`config.mk`:
```
export PLATFORM = asap7
export DESIGN_NAME = bch31_syndrome
export DESIGN_NICKNAME = d
export VERILOG_FILES = /design/src/rtl/bch31_pkg.sv /design/src/rtl/bch31_syn_cell.sv /design/src/rtl/bch31_syndrome.sv
export SDC_FILE = /design/constraint.sdc
export NUM_CORES = 1
export LEC_CHECK = 0
export ABC_AREA = 1
export BUFFER_PORTS_ARGS = -buffer_cell BUFx2_ASAP7_75t_R
export CAP_MARGIN = 30
export CORE_AREA = 1 1 12 14.4
export CORNER = WC
export DETAILED_ROUTE_END_ITERATION = 12
export DIE_AREA = 0 0 13 15.4
export GPL_TIMING_DRIVEN = 0
export MAX_ROUTING_LAYER = M5
export PLACE_DENSITY = 0.59
export SYNTH_ARGS = -nofsm -noshare
export SYNTH_HDL_FRONTEND = slang
export SYNTH_SLANG_ARGS = --single-unit
```
`constraint.sdc`:
```
# times in ps, capacitances in fF
create_clock -name clk -period 440 [get_ports clk]
set_input_delay 66 -clock clk [delete_from_list [all_inputs] [get_ports clk]]
set_output_delay 66 -clock clk [all_outputs]
set_load 2 [all_outputs]
```
`src/rtl/bch31_pkg.sv`:
```
// GF(2^5) helpers for the BCH(31,k) syndrome front end (x^5+x^2+1).
// The multiply-by-alpha^j matrices are built at elaboration, so only XOR trees remain.
package bch31_pkg;
  localparam int N = 31;
  localparam int M = 5;
  localparam logic [M-1:0] PRIM_POLY = 5'b00101;

  typedef logic [M-1:0] gf_elem_t;
  // m[c] is the image of basis element x^c, i.e. column c of the matrix
  typedef logic [M-1:0][M-1:0] gf_mat_t;

  function automatic gf_elem_t gf_mul_alpha(gf_elem_t a);
    return {a[M-2:0], 1'b0} ^ (a[M-1] ? PRIM_POLY : '0);
  endfunction

  function automatic gf_mat_t gf_alpha_pow_mat(int j);
    gf_mat_t  m;
    gf_elem_t v;
    for (int c = 0; c < M; c++) begin
      v = gf_elem_t'(1) << c;
      for (int k = 0; k < (j % N); k++) v = gf_mul_alpha(v);
      m[c] = v;
    end
    return m;
  endfunction

  function automatic gf_elem_t gf_mat_mul(gf_mat_t m, gf_elem_t a);
    gf_elem_t r;
    r = '0;
    for (int c = 0; c < M; c++) if (a[c]) r ^= m[c];
    return r;
  endfunction
endpackage

```
`src/rtl/bch31_syn_cell.sv`:
```
// One syndrome accumulator A_J with its constant alpha^J Horner multiplier.
module bch31_syn_cell
  import bch31_pkg::*;
#(
  parameter int J = 1
) (
  input  logic     clk,
  input  logic     rst,
  input  logic     load,
  input  logic     step,
  input  logic     in_bit,
  output gf_elem_t acc_d
);
  localparam gf_mat_t MUL_MAT = gf_alpha_pow_mat(J);

  gf_elem_t acc_q;

  always_comb begin
    acc_d = acc_q;
    if (load)      acc_d = {{(M-1){1'b0}}, in_bit};
    else if (step) acc_d = gf_mat_mul(MUL_MAT, acc_q) ^ {{(M-1){1'b0}}, in_bit};
  end

  always_ff @(posedge clk or negedge rst) begin
    if (!rst) acc_q <= '0;
    else      acc_q <= acc_d;
  end
endmodule

```
`src/rtl/bch31_syndrome.sv`:
```
// Serial BCH(31,k) syndrome calculator: one bit per cycle, r_30 first,
// emits S_1..S_2T with a one-cycle valid pulse after r_0 is accepted.
module bch31_syndrome
  import bch31_pkg::*;
#(
  parameter int T = 3
) (
  input  logic                  clk,
  input  logic                  rst,
  input  logic                  in_valid,
  input  logic                  in_bit,
  input  logic                  in_sof,
  output logic                  busy,
  output logic [2*T-1:0][M-1:0] syn,
  output logic                  syn_valid,
  output logic                  syn_zero,
  output logic                  frame_err
);
  localparam int NS = 2 * T;

  logic [NS-1:0][M-1:0] acc_d;
  logic [4:0]           cnt_q, cnt_d;
  logic                 busy_q, busy_d;
  logic [NS-1:0][M-1:0] syn_q, syn_d;
  logic                 syn_valid_q, syn_valid_d;
  logic                 syn_zero_q, syn_zero_d;
  logic                 frame_err_q, frame_err_d;
  logic                 load, step, last;

  // sof always wins: it restarts the frame whether or not one is in flight
  assign load = in_valid & in_sof;
  assign step = in_valid & ~in_sof & busy_q;
  assign last = step & (cnt_q == 5'(N-1));

  for (genvar g = 0; g < NS; g++) begin : g_cell
    bch31_syn_cell #(.J(g + 1)) u_cell (
      .clk    (clk),
      .rst    (rst),
      .load   (load),
      .step   (step),
      .in_bit (in_bit),
      .acc_d  (acc_d[g])
    );
  end

  always_comb begin
    cnt_d       = cnt_q;
    busy_d      = busy_q;
    syn_d       = syn_q;
    syn_zero_d  = syn_zero_q;
    syn_valid_d = last;
    frame_err_d = load & busy_q;
    if (load) begin
      cnt_d  = 5'd1;
      busy_d = 1'b1;
    end else if (last) begin
      // capture the post-update accumulators so r_0 is included
      cnt_d      = '0;
      busy_d     = 1'b0;
      syn_d      = acc_d;
      syn_zero_d = (acc_d == '0);
    end else if (step) begin
      cnt_d = cnt_q + 5'd1;
    end
  end

  always_ff @(posedge clk or negedge rst) begin
    if (!rst) begin
      cnt_q       <= '0;
      busy_q      <= 1'b0;
      syn_q       <= '0;
      syn_valid_q <= 1'b0;
      syn_zero_q  <= 1'b0;
      frame_err_q <= 1'b0;
    end else begin
      cnt_q       <= cnt_d;
      busy_q      <= busy_d;
      syn_q       <= syn_d;
      syn_valid_q <= syn_valid_d;
      syn_zero_q  <= syn_zero_d;
      frame_err_q <= frame_err_d;
    end
  end

  assign busy      = busy_q;
  assign syn       = syn_q;
  assign syn_valid = syn_valid_q;
  assign syn_zero  = syn_zero_q;
  assign frame_err = frame_err_q;
endmodule

```
* Word-level counts from Yosys, hierarchy flattened
Cells that the tools add are included.
Word-level totals: register bits 69, bits in latches 0, memory bits (writable) 0, ROM bits 0, bits of input ports 5, memories kept 0
Operators by class: add/sub/neg operators 1, multiply operators 0, div/mod/pow operators 0, magnitude comparators 0, eq/ne operators 1, shift operators 0, multiplexer cells 107, bitwise logic cells 37, reduce and logical (&&, ||, !) cells 4
Operators by type and width (count):
- two-way mux 5 bit | 86
- two-way mux 4 bit | 11
- zero test 30 bit | 1
- XOR 5 x 1 -> 5 bit | 6
- NOT 2 bit | 13
- two-way mux 3 bit | 7
- NOT 3 bit | 5
- NOT 1 bit | 8
- adder 5 x 1 -> 5 bit (second input constant) | 1
- bitwise AND 1 bit | 5
- equality test 5 bit (second input constant) | 1
- nonzero test 3 bit | 1
- two-way mux 1 bit | 2
- two-way mux 2 bit | 1
- AND reduction 2 bit | 1
- nonzero test 2 bit | 1

* Depth between registers and ports, before layout
word-level depth 25, mapped depth 12, mapped depth without buffers 10

* Modules after synthesis
Synthesis repeated with hierarchy kept, for this count alone.
Second synthesis, totals: cell total of the unflattened synthesis 419, area, all modules 58.495 um^2
By module, submodules not included:
- bch31_syndrome | instances 1, cells an instance 242, area an instance 32.863 um^2, sequential area each 14.784 um^2
- bch31_syn_cell (g_cell[5].u_cell) | instances 1, cells an instance 38, area an instance 5.161 um^2, sequential area each 1.895 um^2
- bch31_syn_cell (g_cell[4].u_cell) | instances 1, cells an instance 31, area an instance 4.549 um^2, sequential area each 1.895 um^2
- bch31_syn_cell (g_cell[3].u_cell) | instances 1, cells an instance 29, area an instance 4.389 um^2, sequential area each 1.895 um^2
- bch31_syn_cell (g_cell[2].u_cell) | instances 1, cells an instance 30, area an instance 4.024 um^2, sequential area each 1.895 um^2
- bch31_syn_cell (g_cell[1].u_cell) | instances 1, cells an instance 25, area an instance 3.835 um^2, sequential area each 1.895 um^2
- bch31_syn_cell (g_cell[0].u_cell) | instances 1, cells an instance 24, area an instance 3.674 um^2, sequential area each 1.895 um^2

* Worst setup path before layout
No wires, ideal clock.
path type register -> register, start register busy_q (netlist: busy), end register syn_zero_q (netlist: syn_zero), arrival time 406.2 ps, data required time 426.7 ps, setup slack 20.5 ps, stages on the path, launching flop included 10, path buffers 2, clock period less this slack 419.5 ps, path through DFFASRHQNx1 BUFx12f NOR3x1 BUFx3 OA21x2 AOI21x1 NAND2x1 NOR2x1 NAND3x1 OAI21x1
On the way: cells in the longest elaborated chain, start to end 4, elaborated cells between the ends (all ways) 16, those cells by class 12 x mux; 2 x bitwise; 2 x reduce/logical
RTL lines:
- from (decl) | RTL line bch31_syndrome.sv:23 | logic busy_q, busy_d;
- from (signal assigned) | RTL line bch31_syndrome.sv:77 | busy_q <= busy_d;
- bitwise AND 1 bit (*) | RTL line bch31_syndrome.sv:32 | assign step = in_valid & ~in_sof & busy_q;
- two-way mux 5 bit | RTL line bch31_syn_cell.sv:21 | else if (step) acc_d = gf_mat_mul(MUL_MAT, acc_q) ^ {{(M-1){1'b0}}, in_bit};
- two-way mux 5 bit | RTL line bch31_syn_cell.sv:20 | if (load) acc_d = {{(M-1){1'b0}}, in_bit};
- zero test 30 bit | RTL line bch31_syndrome.sv:61 | syn_zero_d = (acc_d == '0);
- to (signal assigned) | RTL line bch31_syndrome.sv:80 | syn_zero_q <= syn_zero_d;
- to (decl) | RTL line bch31_syndrome.sv:26 | logic syn_zero_q, syn_zero_d;
Mark *: on every way between the ends. The rest lies on a longest branch, timed or not. A chain may end at the register's enable or synchronous reset.

* Worst setup path in the final report
Same ends and word-level chain as after synthesis.

==> flow_summary.yaml <==
outcome:
  status: "complete, no violations"
placement:
  dpl_worst_slack_ps: -26.50
  globalplace.congestion: 0.5700
  placed_cells: 593
  numPortBuffers: 35
  place_area_um2: 64.69
  dp.final_hpwl_um: 791.9
worst_setup_path:
  worst-path-buf-inv: 4
  start_kind: "flip-flop"
  cp_cell_sequence: "BUFx12 -> INVx8 -> NAND3x2 -> BUFx12f -> BUFx12f -> NAND2x1 -> AO21x1 -> OAI21x1 -> NOR2x1 -> NAND3x1 -> OAI21x1"
  critical_path_required_ps: 503
  crit_path_max_incr_delay_ps: 96
  reg2reg_depth: 11
  r2r-end: "syn_zero$_DFFE_PN0P_"
  r2r_setup_slack_ps: 13
  crit_type: "flip-flop to flip-flop"
  endpoint_kind: "flip-flop"
  cp_data_arrival_time_ps: 490
  path_delay_family: "buffers and inverters"
  critPathSlowestCell: "DFFASRHQNx1"
  critPathMaxFanout: 5
  regToRegStartpoint: "busy$_DFFE_PN0P_"
clocking:
  cts_max_level: 3
  cts_tree: "built"
  insertion_delay_ps: 91
  cts.sinks: 69
  clk_path_buf_depth: 2
  cts-root-buf: "BUFx4"
  clk_pin_slew_ps: 35
  cts_buffers: 9
timing:
  final-hold-violation-count: 0
  worst_slack_ps: 12.55
  period_minus_slack_ps: 427.4
  slew_headroom: 0.6178
  max_slew.worst_pin.slew_ps: 122.3
  fmax_mhz: 2339
  post-route-period-util: 0.9715
  tns_ps: 0
  rsz0062_at_grt: "true"
  setup_viol: 0
  skew_ps: 6.473
  slew_viol_final: 0
global_routing:
  grt_pass1_vias: 3371
  grtUsageTotal: 0.08817
  grt_remaining_overflow: 0
  grt_pass1_wl_um: 1699
  grt_max_degree: 20
route:
  wl_m2_um: 416
  dr_wl_m3_um: 549
  drt-pass1-iter-count: 2
  first_iter_violations: 55
  route.m4.wl_um: 50
  via_count: 3452
  wirelength_um: 1046
  avgRoutedWirePerCell_um: 1.674
  vias_per_cell: 5.523
  drcViolationCount: 0
  ant_nets: 0
run:
  cap_violations: 0
power:
  leakage_uw: 0.7313
  seqPwrFrac: 0.362
  p_int_uw: 228.0
  p_comb_frac: 0.327
  clkPwrFrac: 0.311
  switchingPower_uw: 125.1
  sw_frac_of_total: 0.3536
  ir_drop_v: 0.001861
  powerDensity_nw_per_um2: 5148
floorplan:
  core_area_um2: 145.0
  start_util: 0.3827
  die-height_um: 15.40
  dieArea_um2: 200.2
  rows: 49
  ios: 39
  die_w_um: 13
cells_and_area:
  syn_to_final_growth_pct: 23.82
  n_antenna_cell: 0
  final_net_count: 527
  utilization: 0.4739
  final_layout_size_suffix_gt1_frac: 0.2960
  post-route-cell-area_um2: 68.73
  stdcell_count: 625
worst_hold_path:
  min_path_type: "input port to asynchronous set/reset pin"
logic_synthesis:
  synthCells: 389
  yosysTopAreaCell: "DFFASRHQNx1"
  synth-seq-cells: 69
  yosysSeqAreaShare: 0.4712
  synth_area_per_cell_um2: 0.1427
  yosys-top-cells-area: "DFFASRHQNx1 47%, AO21x1 7.1%, NOR2x1 6.9%"
  synth.distinct_cells: 29
  synth_top_area_share: 0.4712
  synth_area_um2: 55.51
  yosysWarnings: 1
-- worst max-delay path by stage --
stage / endpoint / slack (ps) / cells after the start / from
floorplan: syn_zero$_DFFE_PN0P_ / 21 / 9 / busy$_DFFE_PN0P_
finish: syn_zero$_DFFE_PN0P_ / 13 / 11 / busy$_DFFE_PN0P_
global route: syn_zero$_DFFE_PN0P_ / -5 / 12 / busy$_DFFE_PN0P_
detailed placement: syn_zero$_DFFE_PN0P_ / -26 / 9 / busy$_DFFE_PN0P_
CTS: syn_zero$_DFFE_PN0P_ / 0.8 / 12 / busy$_DFFE_PN0P_
global placement: syn_zero$_DFFE_PN0P_ / -29 / 9 / busy$_DFFE_PN0P_
-- through the flow --
stage / hold slack (ps) / power [uW]
3_3_place_gp: 89.87 / 237.9
6_report: 10.67 / 353.8
5_1_grt: 5.954 / 367.9
3_5_place_dp: 76.96 / 240.4
4_1_cts: 10.41 / 352.0
2_1_floorplan: 37.75 / 225.5
-- power groups by stage --
stage / clock network, uW / logic, uW / registers (uW)
CTS: 111 / 113 / 128
floorplan: 0 / 97.0 / 128
global placement: 0 / 108 / 130
finish: 110 / 116 / 128
global route: 117 / 122 / 129
detailed placement: 0 / 110 / 130
-- cell usage after synthesis --
cell,n
NAND3x1,1
NAND2x2,3
XOR2x2,17
NOR2x2,1
NOR2x1,44
AO21x1,45
AND2x2,27
AOI21x1,19
DFFASRHQNx1,69
INVx5,1
OAI21x1,10
INVx1,68
NAND2x1,43
BUFx2,8
AO32x1,2
BUFx3,2
OA21x2,3
NOR3x1,1
AND3x1,4
NAND3x2,2
BUFx6f,1
AOI211x1,1
XNOR2x2,7
TIEHIx1,1
INVx8,1
BUFx12f,4
INVx2,1
INVx6,2
OAI22x1,1
-- logic make-up after synthesis --
| family | share of synthesized area |
|---|---|
| other | 0.0007880 |
| buffers and inverters | 0.09850 |
| flip-flops | 0.4712 |
| AND/OR/NAND/NOR | 0.2128 |
| AO/OA/AOI/OAI | 0.1474 |
| XOR/XNOR | 0.06935 |
-- layout make-up --
cell class              count  area, um^2
plain buffers              15       2.027
tie cells                  69       3.018
fillers                   766       76.30
repair buffers             54       5.001
well taps                  98       2.858
clock buffers              14       1.750
multi-input cells         231       24.26
flip-flops and latches     69       26.16
clock inverters             2      0.1458
inverters                  73       3.514
-- worst reg2reg max path, stage delays in order, from the launching register on --
cell         delay (ps)
DFFASRHQNx1          96
BUFx12               51
INVx8                17
NAND3x2              28
BUFx12f              40
BUFx12f              28
NAND2x1              17
AO21x1               38
OAI21x1              24
NOR2x1               22
NAND3x1              19
OAI21x1              19
-- layer usage --
layer / share of wire / up-vias / global-route usage
M6: 0 / 0 / -
M5: 0.028 / 0 / 0.02016
M1: - / 1370 / -
M2: 0.40 / 1932 / 0.1514
M4: 0.048 / 29 / 0.01914
M7: 0 / - / -
M3: 0.52 / 121 / 0.1399
-- registers in the layout (all words and copies together) (netlist names) --
name / count
busy: 1
g_cell.u_cell.acc_q: 30
frame_err: 1
syn: 30
syn_valid: 1
cnt_q: 5
syn_zero: 1
-- cells in the final DEF, fill, tap and decap left out, types with 3 or more instances in the layout --
master,n
AND2x2,27
XOR2x2,17
AOI21x1,19
OAI21x1,10
AND3x1,4
NAND2x2,5
TIEHIx1,69
BUFx4,9
AO21x1,45
BUFx2,53
DFFASRHQNx1,69
NAND2x1,41
XNOR2x2,7
BUFx6f,6
BUFx12f,7
INVx1,68
OA21x2,3
NOR2x2,4
NOR2x1,41
-- repair_timing --
| item | in CTS | in global routing |
|---|---|---|
| hold buffers | 2 | 0 |
| setup buffers | 7 | 7 |
| pin swaps | 3 | 9 |
| gates resized for setup | 5 | 7 |
| endpoints found under the hold margin | 15 | 0 |
| cloned | 0 | 0 |
| endpoints found under the setup margin | 26 | 5 |
Note: power is estimated with default switching activity, not from simulation.
